--- config.mk ---
export PLATFORM = ihp-sg13g2
export DESIGN_NAME = seq_detector_param
export DESIGN_NICKNAME = d
export VERILOG_FILES = /design/src/rtl/seq_det_pkg.sv /design/src/rtl/sat_counter.sv /design/src/rtl/seq_detector_param.sv
export SDC_FILE = /design/constraint.sdc
export NUM_CORES = 1
export LEC_CHECK = 0
export BUFFER_PORTS_ARGS = -buffer_cell sg13g2_buf_4
export CORE_AREA = 17 17 80 83
export DETAILED_ROUTE_END_ITERATION = 10
export DIE_AREA = 0 0 97 100
export PLACE_DENSITY = 0.62
export SYNTH_ARGS = -nofsm -noshare
export SYNTH_HDL_FRONTEND = slang
export SYNTH_SLANG_ARGS = --single-unit
--- constraint.sdc ---
create_clock -name clk -period 2.6 [get_ports clk]
set_input_delay 0.13 -clock clk [delete_from_list [all_inputs] [get_ports clk]]
set_output_delay 0.13 -clock clk [all_outputs]
set_load 0.01 [all_outputs]
--- src/rtl/seq_det_pkg.sv ---
// ---------------------------------------------------------------------------
// seq_det_pkg
// Shared constants for the serial pattern detectors and their status blocks.
//   MIN_SEQ_LEN / MAX_SEQ_LEN : legal range of the pattern length
//   MODE_NOVL / MODE_OVL      : encodings of the overlap mode bit
//   seq_len_ok()              : elaboration-time range check helper
// ---------------------------------------------------------------------------
package seq_det_pkg;

   localparam int MIN_SEQ_LEN = 2;
   localparam int MAX_SEQ_LEN = 16;

   localparam logic MODE_NOVL = 1'b0;
   localparam logic MODE_OVL  = 1'b1;

   function automatic bit seq_len_ok(input int len);
      return (len >= MIN_SEQ_LEN) && (len <= MAX_SEQ_LEN);
   endfunction

endpackage : seq_det_pkg

--- src/rtl/sat_counter.sv ---
// ---------------------------------------------------------------------------
// sat_counter
// Saturating up-counter with synchronous clear; clear wins over increment.
// Ports:
//   clk   in  rising-edge clock
//   rst_n in  asynchronous active-low reset
//   inc   in  count up by one this edge (ignored once all-ones)
//   clr   in  synchronous clear to zero, priority over inc
//   cnt   out current count, W bits
// ---------------------------------------------------------------------------
module sat_counter #(
   parameter int W = 8
) (
   input  logic         clk,
   input  logic         rst_n,
   input  logic         inc,
   input  logic         clr,
   output logic [W-1:0] cnt
);

   logic [W-1:0] cnt_q;
   logic [W-1:0] cnt_d;

   always_comb begin
      cnt_d = cnt_q;
      if (clr) begin
         cnt_d = '0;
      end else if (inc && (cnt_q != {W{1'b1}})) begin
         cnt_d = cnt_q + 1'b1;
      end
   end

   always_ff @(posedge clk or negedge rst_n) begin
      if (!rst_n) begin
         cnt_q <= '0;
      end else begin
         cnt_q <= cnt_d;
      end
   end

   assign cnt = cnt_q;

endmodule : sat_counter

--- src/rtl/seq_detector_param.sv ---
// ---------------------------------------------------------------------------
// seq_detector_param
// Serial pattern detector with parametrised length, runtime pattern and
// overlap mode, valid-qualified input and a saturating match counter.
// Ports:
//   clk         in  rising-edge clock
//   reset       in  asynchronous active-low reset
//   din         in  serial data bit
//   din_valid   in  din is sampled only when 1
//   cfg_we      in  load cfg_pattern/cfg_overlap, flush the window
//   cfg_pattern in  new pattern, MSB is the first bit received
//   cfg_overlap in  new mode (1 = overlapping)
//   cnt_clr     in  synchronous clear of match_cnt
//   dout        out registered one-cycle match pulse
//   match_cnt   out saturating match count
//   busy        out window holds at least one valid bit
// ---------------------------------------------------------------------------
module seq_detector_param
   import seq_det_pkg::*;
#(
   parameter int                 SEQ_LEN     = 3,
   parameter logic [SEQ_LEN-1:0] DEF_PATTERN = {SEQ_LEN{1'b1}},
   parameter logic               DEF_OVERLAP = MODE_OVL,
   parameter int                 CNT_W       = 8
) (
   input  logic               clk,
   input  logic               reset,
   input  logic               din,
   input  logic               din_valid,
   input  logic               cfg_we,
   input  logic [SEQ_LEN-1:0] cfg_pattern,
   input  logic               cfg_overlap,
   input  logic               cnt_clr,
   output logic               dout,
   output logic [CNT_W-1:0]   match_cnt,
   output logic               busy
);

   if (!seq_len_ok(SEQ_LEN)) begin : g_bad_seq_len
      $error("seq_detector_param: SEQ_LEN out of range");
   end

   localparam int                FILL_W   = $clog2(SEQ_LEN + 1);
   localparam logic [FILL_W-1:0] FILL_MAX = FILL_W'(SEQ_LEN);

   logic [SEQ_LEN-1:0] pattern_q, pattern_d;
   logic               overlap_q, overlap_d;
   logic [SEQ_LEN-1:0] hist_q,    hist_d;
   logic [FILL_W-1:0]  fill_q,    fill_d;
   logic               dout_q,    dout_d;
   logic               busy_q,    busy_d;

   logic [SEQ_LEN-1:0] win;
   logic [FILL_W-1:0]  fill_inc;
   logic               hit;

   // NOTE: every signal assigned in this block gets a default first, so no
   // path through the if/else leaves it unassigned and no latch is inferred.
   always_comb begin
      pattern_d = pattern_q;
      overlap_d = overlap_q;
      hist_d    = hist_q;
      fill_d    = fill_q;
      dout_d    = 1'b0;
      hit       = 1'b0;

      win      = {hist_q[SEQ_LEN-2:0], din};
      fill_inc = (fill_q == FILL_MAX) ? FILL_MAX : fill_q + 1'b1;

      if (cfg_we) begin
         // Reconfiguration flushes the window; din at this edge is dropped.
         pattern_d = cfg_pattern;
         overlap_d = cfg_overlap;
         hist_d    = '0;
         fill_d    = '0;
      end else if (din_valid) begin
         hist_d = win;
         // The fill check keeps stale history (e.g. zeros after reset)
         // from matching before SEQ_LEN real bits have arrived.
         hit    = (win == pattern_q) && (fill_inc == FILL_MAX);
         dout_d = hit;
         if (hit && (overlap_q == MODE_NOVL)) begin
            fill_d = '0;
         end else begin
            fill_d = fill_inc;
         end
      end

      busy_d = (fill_d != '0);
   end

   // NOTE: state registers use non-blocking assignments so every flop
   // samples its _d value from before this edge, independent of order.
   always_ff @(posedge clk or negedge reset) begin
      if (!reset) begin
         pattern_q <= DEF_PATTERN;
         overlap_q <= DEF_OVERLAP;
         hist_q    <= '0;
         fill_q    <= '0;
         dout_q    <= 1'b0;
         busy_q    <= 1'b0;
      end else begin
         pattern_q <= pattern_d;
         overlap_q <= overlap_d;
         hist_q    <= hist_d;
         fill_q    <= fill_d;
         dout_q    <= dout_d;
         busy_q    <= busy_d;
      end
   end

   sat_counter #(
      .W (CNT_W)
   ) u_match_cnt (
      .clk   (clk),
      .rst_n (reset),
      .inc   (hit),
      .clr   (cnt_clr),
      .cnt   (match_cnt)
   );

   assign dout = dout_q;
   assign busy = busy_q;

endmodule : seq_detector_param

======== Word-level counts from Yosys, hierarchy flattened ========
Index checks and enable logic that the tools add are counted.
storage, ports and cells
  register bits after elaboration ......... 18
  latch bits .............................. 0
  bits in writable memories ............... 0
  memory bits (read-only) ................. 0
  input port bits ......................... 10
  logic and storage cells ................. 30
  memories ................................ 0
operators by class
  add/sub/neg operators ................... 2
  multipliers ............................. 0
  div/mod/pow operators ................... 0
  $lt $le $gt $ge ......................... 0
  eq/ne operators ......................... 4
  shift-type cells ........................ 0
  mux-type cells .......................... 10
  bitwise gates (word level) .............. 1
  reduce and logical (&&, ||, !) cells .... 6
operators with widths
  kind                 count
  $mux 8               2
  $mux 2               6
  $add 8x1->8 const B  1
  $ne 8x8->1 const B   1
  $reduce_bool 2->1    3
  $eq 2x2->1 const B   2
  $eq 3x3->1           1
  $logic_and 1x1->1    3
  $add 2x1->2 const B  1
  $mux 1               2
  $not 1->1            1

======== Logic depth before layout (Yosys ltp) ========
Gate-level depths: netlist of run 1.
  depth after elaboration ................. 9
  gate-level depth with buffers ........... 7

======== Hierarchy ========
From an unflattened synthesis of run 1, not the netlist that was laid out.
second synthesis, totals
  cell total of the unflattened synthesis .. 86
  area, all modules ....................... 1542.2 um^2
by module, submodules not included
  module              instances  cells an instance  area an instance (um^2)
  seq_detector_param  1          43                 821.9
  sat_counter         1          43                 720.3

======== Worst setup path before layout of run 1 ========
No wires, ideal clock.
  path type ............................... reg2reg
  start point ............................. reg hist_q[0]
  end point ............................... reg u_match_cnt.cnt_q[3] (netlist: u_match_cnt.cnt[3])
  library setup time ...................... 122 ps
  data arrival time ....................... 882 ps
  data required time ...................... 2478 ps
  slack ................................... 1596 ps
  cell stages (with the launch flop) ...... 6
  buffers on the path ..................... 1
  clock period less this slack ............ 1004 ps
  cells stage by stage .................... dfrbpq_1 > xnor2_1 > or4_1 > buf_4 > nor4_2 > mux2_1
between the ends
  longest elaborated chain between the ends .. 6
RTL lines
  what                         line                       source
  start: declaration           seq_detector_param.sv:48   logic [SEQ_LEN-1:0] hist_q, hist_d;
  start signal: assignment     seq_detector_param.sv:105  hist_q <= hist_d;
  $eq 3x3->1                   seq_detector_param.sv:80   hit = (win == pattern_q) && (fill_inc == FILL_MAX);
  $logic_and 1x1->1            seq_detector_param.sv:80
  $mux 1                       seq_detector_param.sv:76   end else if (din_valid) begin
  $mux 1                       seq_detector_param.sv:70   if (cfg_we) begin
  $logic_and 1x1->1            sat_counter.sv:28          end else if (inc && (cnt_q != {W{1'b1}})) begin
  $reduce_bool 2->1 (no line)  --
  end signal: assignment       sat_counter.sv:37          cnt_q <= cnt_d;
  end: declaration             sat_counter.sv:21          logic [W-1:0] cnt_q;
No other way between the ends.
A chain may end at the register's enable or synchronous reset.

======== Worst setup path after layout of run 1 ========
  start point ............................. reg pattern_q[0]
  end point ............................... reg u_match_cnt.cnt_q[4] (netlist: u_match_cnt.cnt[4])
between the ends
  longest elaborated chain between the ends .. 6
RTL lines
  what                         line                       source
  start: declaration           seq_detector_param.sv:46   logic [SEQ_LEN-1:0] pattern_q, pattern_d;
  start signal: assignment     seq_detector_param.sv:103  pattern_q <= pattern_d;
  $eq 3x3->1                   seq_detector_param.sv:80
  $logic_and 1x1->1            seq_detector_param.sv:80
  $mux 1                       seq_detector_param.sv:76
  $mux 1                       seq_detector_param.sv:70
  $logic_and 1x1->1            sat_counter.sv:28
  $reduce_bool 2->1 (no line)  --
No other way between the ends.

==> results.py, run 1 <==
metrics = {
    "run_status": {
        "outcome": "completed",
    },
    "grt": {
        "grt_max_degree": 9,
        "grt_pass1_vias": 759,
        "grt_pass1_wl_mm": 4.478,
        "grtUsageTotal_pct": 4.468,
        "overflow": 0,
        "antenna_found_initial": 0,
    },
    "synth": {
        "synth_fp_nets": 101,
        "yosys_register_bits": 18,
        "synth.avg_cell_area_um2": 18.26,
        "syn_inst": 91,
        "synth_cell_types": 26,
        "ys_warn_count": 1,
        "synth_area_mm2": 0.001662,
        "synth-seq-area-share_pct": 53.06,
    },
    "sta": {
        "worst_slew_pin_slew_ns": 0.2833,
        "hold_viol": 0,
        "drv_fanout": 0,
        "rsz0062_at_grt": "no",
        "fin_crit_ns": 1.196,
        "max_freq_mhz": 835.9,
        "relSlewSlack_pct": 88.70,
        "timing.final.crit_share_pct": 46.01,
        "finalSetupViolCount": 0,
        "slew_violations": 0,
        "finClkSkew_ns": 0.008336,
        "fin_setup_tns_ns": 0,
    },
    "cells_and_area": {
        "syn_to_final_growth_pct": 16.70,
        "num-nets-final": 128,
        "layout_common_cells": "19 x buf_4, 18 x dfrbpq_1, 13 x a21oi_1",
        "final_cells": 118,
        "final_common_cell": "buf_4",
        "drive_above_1_share_pct": 23.73,
        "fillers": 222,
        "antenna_cells": 0,
    },
    "detailed_routing": {
        "highest_layer": "Metal4",
        "ant_nets": 0,
        "metal2_length_mm": 1.486,
        "routedWlPerCell_um": 23.09,
        "routed-via-count": 725,
        "metal3_length_mm": 1.187,
        "drt_iter0_markers": 31,
        "dr.pass1.iters": 4,
        "post-route-drc-count": 0,
        "wl_mm": 2.725,
        "metal4WireLength_um": 51,
        "vias_per_cell": 6.144,
    },
    "floorplanning": {
        "boundaryPins": 20,
        "die_x_um": 97,
        "die_height_um": 100,
        "n_tap_cell": 0,
        "dieArea_mm2": 0.009700,
        "rows": 16,
        "initial_utilization_pct": 44.04,
        "core_area_mm2": 0.003774,
    },
    "worst_setup_path": {
        "r2r_cells": 5,
        "start_kind": "register",
        "path_class": "register to register",
        "r2r_slack_ns": 1.40,
        "r2r-start": "pattern_q[0]",
        "cp-end-kind": "register",
        "cp.required_ns": 2.66,
        "crit_fanout": 8,
        "r2r_end": "u_match_cnt.cnt[4]",
        "arrival_ns": 1.26,
    },
    "min_path": {
        "whs_path_depth": 2,
        "min_path_type": "input port to register",
        "min_to": "pattern_q[0]",
        "min-delay-start": "cfg_pattern[0]",
    },
    "clock_network": {
        "clk_latency_ns": 0.19,
        "cts_root_buf": "buf_2",
        "htree_levels": 2,
        "cts_tree": "built",
        "cts_setup_buffers": 0,
        "clock_sinks": 18,
        "cts_resized": 0,
        "path_clk_slew_ns": 0.06,
        "numCtsBuffers": 5,
        "hold_buffers": 0,
        "cts_buffer_depth": 2,
    },
    "pwr": {
        "vdd_drop_max_mv": 1.690,
        "power_density_mw_per_mm2": 266.7,
        "total_leakage_power_nw": 123.3,
    },
    "placement": {
        "io_buffers": 19,
        "gp_congestion": 0.4705,
        "dp_cells": 111,
        "hpwl_mm": 2.105,
    },
    "run": {
        "drv_cap": 0,
    },
}
cell families after synthesis:
family | count (synthesis) | share of synthesized area [%]
muxes | 2 | 2.183
AOI/OAI and AO/OA | 20 | 10.92
and+or+nand+nor | 40 | 24.34
xor gates and xnor gates | 3 | 2.620
buffers and inverters | 8 | 6.878
DFF | 18 | 53.06
metrics by stage:
| stage | area [µm²] | setup slack (ns) | hold slack [ns] | utilization, % | power [mW] |
|---|---|---|---|---|---|
| finish | 1940 | 1.404 | 0.07807 | 51.39 | 0.5173 |
| global route | 1940 | 1.316 | 0.04574 | 51.39 | 0.5374 |
| CTS | 1940 | 1.403 | 0.06661 | 51.39 | 0.5220 |
| detailed placement | 1883 | 1.428 | 0.2785 | 49.90 | 0.4218 |
| global placement | 1883 | 1.466 | 0.2738 | 49.90 | 0.4207 |
| floorplan | 1662 | 1.596 | 0.2018 | - | 0.4060 |
layout make-up:
class	count	area [µm²]	share of cell area (%)
clock inverters	2	10.89	0.5613
inverters	3	16.33	0.8419
repair buffers	25	319.3	16.46
clock buffers	5	45.36	2.339
multi-input cells	65	665.9	34.33
flip-flops and latches	18	881.8	45.46
sequential cells by signal (all words and copies together) (netlist names):
name,count
fill_q,2
dout,1
pattern_q,3
u_match_cnt.cnt,8
hist_q,2
overlap_q,1
busy,1
cell usage after synthesis (all sizes together):
master | count | area share [%]
nand4 | 4 | 2.6
nand2 | 5 | 2.2
or4 | 1 | 0.87
and2 | 1 | 0.55
nor2b | 2 | 1.1
nand3b | 2 | 1.5
nor2 | 8 | 3.7
mux2 | 2 | 2.2
and4 | 1 | 0.87
xnor2 | 3 | 2.6
dfrbpq | 18 | 53
nand3 | 1 | 0.55
o21ai | 7 | 3.8
inv | 3 | 0.98
nor4 | 2 | 2.0
nor3 | 4 | 2.2
or3 | 5 | 4.0
buf | 5 | 5.9
nand2b | 4 | 2.2
a21oi | 13 | 7.1
worst max-delay path by stage:
stage                  from            endpoint  slack, ns  depth (start not counted)
6_report       pattern_q[0]  u_match_cnt.cnt[4]       1.40                          5
5_1_grt        pattern_q[0]  u_match_cnt.cnt[5]       1.32                          5
4_1_cts        pattern_q[0]  u_match_cnt.cnt[4]       1.40                          5
3_5_place_dp            din  u_match_cnt.cnt[4]       1.43                          6
3_3_place_gp            din  u_match_cnt.cnt[5]       1.47                          6
2_1_floorplan     hist_q[0]  u_match_cnt.cnt[3]       1.60                          5
power breakdown:
| part | internal [mW] | switching (mW) |
|---|---|---|
| clock network | 0.0405 | 0.0612 |
| registers | 0.381 | 0.00451 |
| logic | 0.0158 | 0.0144 |
critical path, stage by stage, from the launching register on:
cell and delay [ns]:
dfrbpq_1 0.20, xnor2_1 0.12, or4_1 0.31, buf_1 0.17
or3_2 0.20, a21oi_1 0.07
per-layer routing:
metal   up-vias  GRT usage [%]
Metal1      386              -
Metal3       14          7.102
Metal4        0              0
Metal5        -              0
Metal2      325          11.40
(Power assumes the default switching activity.)
==> run 2, diff against run 1 <==
- ABC_AREA: not set -> 1
- PLACE_DENSITY: 0.62 -> 0.63
- clock period: 2.6 -> 1.1 ns (I/O delays scaled with it)
==> results.py, run 2 <==
metrics = {
    "clock_network": {
        "path_clk_slew_ns": 0.06,
        "cts_root_buf": "buf_2",
        "cts_buffer_depth": 2,
        "clock_sinks": 18,
        "htree_levels": 2,
        "clk_latency_ns": 0.20,
        "cts_tree": "built",
        "numCtsBuffers": 5,
    },
    "synth": {
        "ys_warn_count": 1,
        "synth_common_cells": "18 x dfrbpq_1, 18 x nand2_1, 12 x inv_1",
        "synth_area_mm2": 0.001604,
        "synth.avg_cell_area_um2": 15.57,
        "synth-seq-area-share_pct": 54.98,
        "synth_cell_types": 16,
        "synthTopCellsByArea": "dfrbpq_1 55%, nand2_1 8.1%, a21oi_1 5.7%",
        "syn_inst": 103,
        "synth_area_leader_cell": "dfrbpq_1",
        "synth_ff_type": "dfrbpq_1",
        "synth_top_area_share_pct": 54.98,
        "synth_fp_nets": 113,
        "yosys_register_bits": 18,
    },
    "floorplanning": {
        "die_height_um": 100,
        "dieArea_mm2": 0.009700,
        "core_area_mm2": 0.003774,
        "die_x_um": 97,
        "initial_utilization_pct": 42.50,
        "boundaryPins": 20,
        "rows": 16,
        "n_tap_cell": 0,
    },
    "cells_and_area": {
        "largest_reg_flops": 8,
        "seq_area_um2": 889.1,
        "layout_common_cells": "19 x buf_4, 14 x inv_1, 14 x dfrbpq_1",
        "fillers": 225,
        "num-nets-final": 157,
        "antenna_cells": 0,
        "fin_area_mm2": 0.002141,
        "final_cells": 147,
        "final_common_cell": "buf_4",
        "syn_to_final_growth_pct": 33.48,
        "drive_above_1_share_pct": 26.53,
        "multiInputGateArea_um2": 660.4,
    },
    "placement": {
        "gp_congestion": 0.4594,
        "hpwl_mm": 2.161,
        "dp_cells": 128,
        "dpl_cell_area_mm2": 0.001929,
        "io_buffers": 19,
    },
    "worst_setup_path": {
        "r2r_end": "u_match_cnt.cnt[3]",
        "path_buf_inv": 0,
        "cp-end-kind": "register",
        "crit_chain": "nand3_1, nor3_2, nand4_1, nand2_2, nand2_2, nand2_2, nand2_2",
        "crit_slowest_cell": "dfrbpq_2",
        "path_class": "register to register",
        "crit_fanout": 8,
        "r2r_slack_ns": 0.05,
        "arrival_ns": 1.14,
        "crit_top_cell": "nand2_2",
        "r2r-start": "u_match_cnt.cnt[1]",
        "start_kind": "register",
        "max_stage_delay_ns": 0.22,
        "r2r_cells": 7,
        "cp.required_ns": 1.19,
        "cpLargestDelayFamily": "simple AND/OR/NAND/NOR gates",
    },
    "min_path": {
        "min_to": "hist_q[0]",
        "min_path_type": "input port to register",
        "whs_path_depth": 3,
        "min-delay-start": "din",
    },
    "pwr": {
        "power_density_mw_per_mm2": 586.9,
        "total_leakage_power_nw": 113.0,
        "vdd_drop_max_mv": 5.777,
    },
    "sta": {
        "hold_viol": 0,
        "slew_violations": 0,
        "finClkSkew_ns": 0.006187,
        "relSlewSlack_pct": 90.70,
        "worst_slew_pin_slew_ns": 0.2331,
        "finalSetupViolCount": 0,
        "timing.final.crit_share_pct": 95.24,
        "max_freq_mhz": 954.5,
        "drv_fanout": 0,
        "fin_setup_tns_ns": 0,
        "fin_crit_ns": 1.048,
        "rsz0062_at_grt": "yes",
    },
    "grt": {
        "grt_max_degree": 9,
        "antenna_found_initial": 0,
        "overflow": 0,
        "grtUsageTotal_pct": 4.769,
        "grt_pass1_vias": 782,
        "grt_pass1_wl_mm": 4.701,
    },
    "run": {
        "drv_cap": 0,
    },
    "detailed_routing": {
        "routedWlPerCell_um": 20.09,
        "routed-via-count": 792,
        "dr.pass1.iters": 4,
        "vias_per_cell": 5.388,
        "ant_nets": 0,
        "drt_iter0_markers": 50,
        "post-route-drc-count": 0,
        "wl_mm": 2.953,
    },
    "run_status": {
        "outcome": "completed",
    },
}
[run 2: kinds of logic after synthesis]
group,Yosys count,share of synthesized area [%]
flops,18,54.98
simple gates,54,29.07
compound gates,13,7.353
xor+xnor,4,3.620
buf+inv,14,4.977
[run 2: cell type report]
class	count	share of cell area [%]
clock buffer	5	2.119
clock inverter	2	0.5085
inverter	12	3.051
multi-input combinational	71	30.85
sequential	18	41.53
timing repair buffer	39	21.95
[run 2: through the flow]
step	total power [mW]	hold WS (ns)	setup slack, ns	util, %
global route	1.301	0.01386	-0.04681	56.73
finish	1.257	0.03089	0.05238	56.73
detailed placement	1.009	0.2008	0.08394	51.11
global placement	1.006	0.2017	0.07307	51.11
CTS	1.260	0.02312	0.05213	54.76
floorplan	0.9625	0.1109	-0.01874	-
[run 2: metal layers]
layer,global-route usage (%),vias up,wire length [µm]
Metal2,13.32,341,1686
Metal3,6.760,12,1216
Metal5,0,-,0
Metal4,0,0,50
Metal1,-,439,-
[run 2: power by group]
| part | internal, mW | switching, mW |
|---|---|---|
| combinational | 0.0483 | 0.0456 |
| sequential | 0.906 | 0.00940 |
| clock | 0.0958 | 0.152 |
[run 2: worst max path at each step]
stage,depth (start not counted),from,end,slack (ns)
3_5_place_dp,6,pattern_q[1],u_match_cnt.cnt[0],0.08
4_1_cts,6,pattern_q[1],u_match_cnt.cnt[0],0.05
3_3_place_gp,6,pattern_q[1],u_match_cnt.cnt[1],0.07
5_1_grt,7,u_match_cnt.cnt[1],u_match_cnt.cnt[6],-0.05
6_report,7,u_match_cnt.cnt[1],u_match_cnt.cnt[3],0.05
2_1_floorplan,7,u_match_cnt.cnt[1],u_match_cnt.cnt[4],-0.02
[run 2: repair_timing]
action / CTS / global route
resized for setup: 0 / 8
hold buffers: 5 / 0
setup buffers: 0 / 7
hold endpoints to repair: 5 / 0
setup endpoints to repair: 0 / 8
[run 2: worst register-to-register path, delay by kind of cell (launching register included)]
kind,cells,stage delay (ns)
AND/OR/NAND/NOR,7,0.73
flip-flops,1,0.22
==> run 3, diff against run 2 <==
- GPL_TIMING_DRIVEN: not set -> 0
==> results.py, run 3 (synthesis gave the netlist of run 2 again) <==
metrics = {
    "min_path": {
        "min_to": "u_match_cnt.cnt[7]",
        "min_path_type": "input port to register",
        "min-delay-start": "cnt_clr",
        "whs_path_depth": 2,
    },
    "worst_setup_path": {
        "start_kind": "register",
        "crit_top_cell": "nand3_1",
        "r2r_end": "u_match_cnt.cnt[1]",
        "r2r_slack_ns": 0.06,
        "arrival_ns": 1.11,
        "cp.required_ns": 1.17,
        "max_stage_delay_ns": 0.21,
        "path_class": "register to register",
        "cpLargestDelayFamily": "simple AND/OR/NAND/NOR gates",
        "crit_chain": "nand3_1, nor3_2, nand4_1, nand2_2, buf_8, nand3_1, nand2_1",
        "crit_slowest_cell": "dfrbpq_2",
        "crit_fanout": 5,
        "path_buf_inv": 1,
        "r2r-start": "u_match_cnt.cnt[0]",
        "cp-end-kind": "register",
        "r2r_cells": 7,
    },
    "grt": {
        "grt_pass1_vias": 852,
        "grt_max_degree": 9,
        "grt_pass1_wl_mm": 4.795,
        "grtUsageTotal_pct": 4.647,
        "busiest_layer": "Metal2",
        "overflow": 0,
        "grtUsagemetal3_pct": 6.912,
        "antenna_found_initial": 0,
        "gr-usage-metal4_pct": 0,
        "gr-usage-metal2_pct": 12.52,
    },
    "cells_and_area": {
        "num-nets-final": 160,
        "layout_common_cells": "19 x buf_4, 18 x nand2_1, 17 x buf_1",
        "largest_reg_flops": 8,
        "antenna_cells": 0,
        "syn_to_final_growth_pct": 34.73,
        "drive_above_1_share_pct": 23.18,
        "finalCoreUtilization_pct": 57.26,
        "final_common_cell": "buf_4",
    },
    "sta": {
        "hold_viol": 0,
        "slew_violations": 0,
        "max_freq_mhz": 960.7,
        "layout_setup_ws_ns": 0.05911,
        "fin_setup_tns_ns": 0,
        "timing.final.crit_share_pct": 94.63,
        "worst_slew_pin_slew_ns": 0.2236,
        "relSlewSlack_pct": 91.08,
        "finalSetupViolCount": 0,
        "fin_crit_ns": 1.041,
        "finClkSkew_ns": 0.01355,
        "drv_fanout": 0,
    },
    "placement": {
        "gp_congestion": 0.4591,
        "place_ws_ns": -0.2845,
        "hpwl_mm": 2.155,
        "io_buffers": 19,
    },
    "floorplanning": {
        "boundaryPins": 20,
        "die_x_um": 97,
        "initial_utilization_pct": 42.50,
        "dieArea_mm2": 0.009700,
        "core_area_mm2": 0.003774,
        "rows": 16,
        "n_tap_cell": 0,
        "die_height_um": 100,
    },
    "detailed_routing": {
        "post-route-drc-count": 0,
        "drt_iter0_markers": 30,
        "dr.pass1.iters": 4,
        "wl_mm": 2.887,
        "routed-via-count": 827,
        "vias_per_cell": 5.477,
        "ant_nets": 0,
        "routedWlPerCell_um": 19.12,
    },
    "pwr": {
        "total_leakage_power_nw": 111.2,
        "power_density_mw_per_mm2": 581.2,
        "clkPwrFrac_pct": 20.0,
        "power_switching_mw": 0.1979,
        "seqPwrFrac_pct": 72.8,
        "pwr-share-comb_pct": 7.3,
        "vdd_drop_max_mv": 4.143,
        "internal-power_mw": 1.058,
        "swShare_pct": 15.76,
    },
    "clock_network": {
        "numCtsBuffers": 5,
        "path_clk_slew_ns": 0.05,
        "clock_sinks": 18,
        "cts_tree": "built",
        "cts_buffer_depth": 2,
        "htree_levels": 2,
        "cts_root_buf": "buf_2",
        "clk_latency_ns": 0.19,
    },
    "run": {
        "drv_cap": 0,
    },
    "run_status": {
        "outcome": "completed",
    },
}
## run 3: cell types whose count changed in the layout (fill, tap and decap cells not counted), sizes merged
| cell | delta |
|---|---|
| buf | +5 |
| dlygate4sd3 | -1 |
## run 3: through the flow
stage / area [µm²] / instances / hold WS (ns) / power, mW
6_report: 2161 / 151 / 0.01249 / 1.256
3_5_place_dp: 1921 / 127 / 0.2034 / 1.009
3_3_place_gp: 1885 / 122 / 0.2008 / 1.005
5_1_grt: 2161 / 151 / 0.002450 / 1.305
2_1_floorplan: 1609 / 103 / 0.1109 / 0.9625
4_1_cts: 2047 / 141 / 0.0006851 / 1.258
## run 3: layout make-up
class / count / area, µm²
fillers: 223 / 1613
flip-flops and latches: 18 / 887.2
multi-input cells: 71 / 645.9
repair buffers: 40 / 484.4
inverters: 12 / 65.32
clock buffers: 6 / 52.62
plain buffers: 2 / 14.52
clock inverters: 2 / 10.89
## run 3: power by group through the flow
stage	clock [mW]	combinational, mW	sequential [mW]
after floorplan	0	0.0349	0.928
after global placement	0	0.0765	0.928
after detailed placement	0	0.0813	0.928
after CTS	0.257	0.0863	0.914
after global routing	0.289	0.102	0.914
final	0.251	0.0911	0.914
## run 3: what timing repair did
item	4_1_cts	5_1_grt
setup endpoints to repair	7	8
resized for setup	0	3
setup buffers	4	8
gates cloned	0	0
hold buffers	2	2
pin swaps	3	3
endpoints found under the hold margin	2	2
## run 3: worst max-delay path by stage
stage,start,endpoint,slack (ns),depth (start not counted)
2_1_floorplan,u_match_cnt.cnt[1],u_match_cnt.cnt[4],-0.02,7
4_1_cts,u_match_cnt.cnt[0],u_match_cnt.cnt[6],0.002,7
3_3_place_gp,u_match_cnt.cnt[0],u_match_cnt.cnt[6],-0.23,7
5_1_grt,u_match_cnt.cnt[0],u_match_cnt.cnt[4],-0.007,7
6_report,u_match_cnt.cnt[0],u_match_cnt.cnt[1],0.06,7
3_5_place_dp,u_match_cnt.cnt[0],u_match_cnt.cnt[6],-0.28,7
## run 3: per-layer routing
layer	wire length (µm)	vias up
Metal5	0	-
Metal1	-	448
Metal3	1198	18
Metal4	68	0
Metal2	1620	361
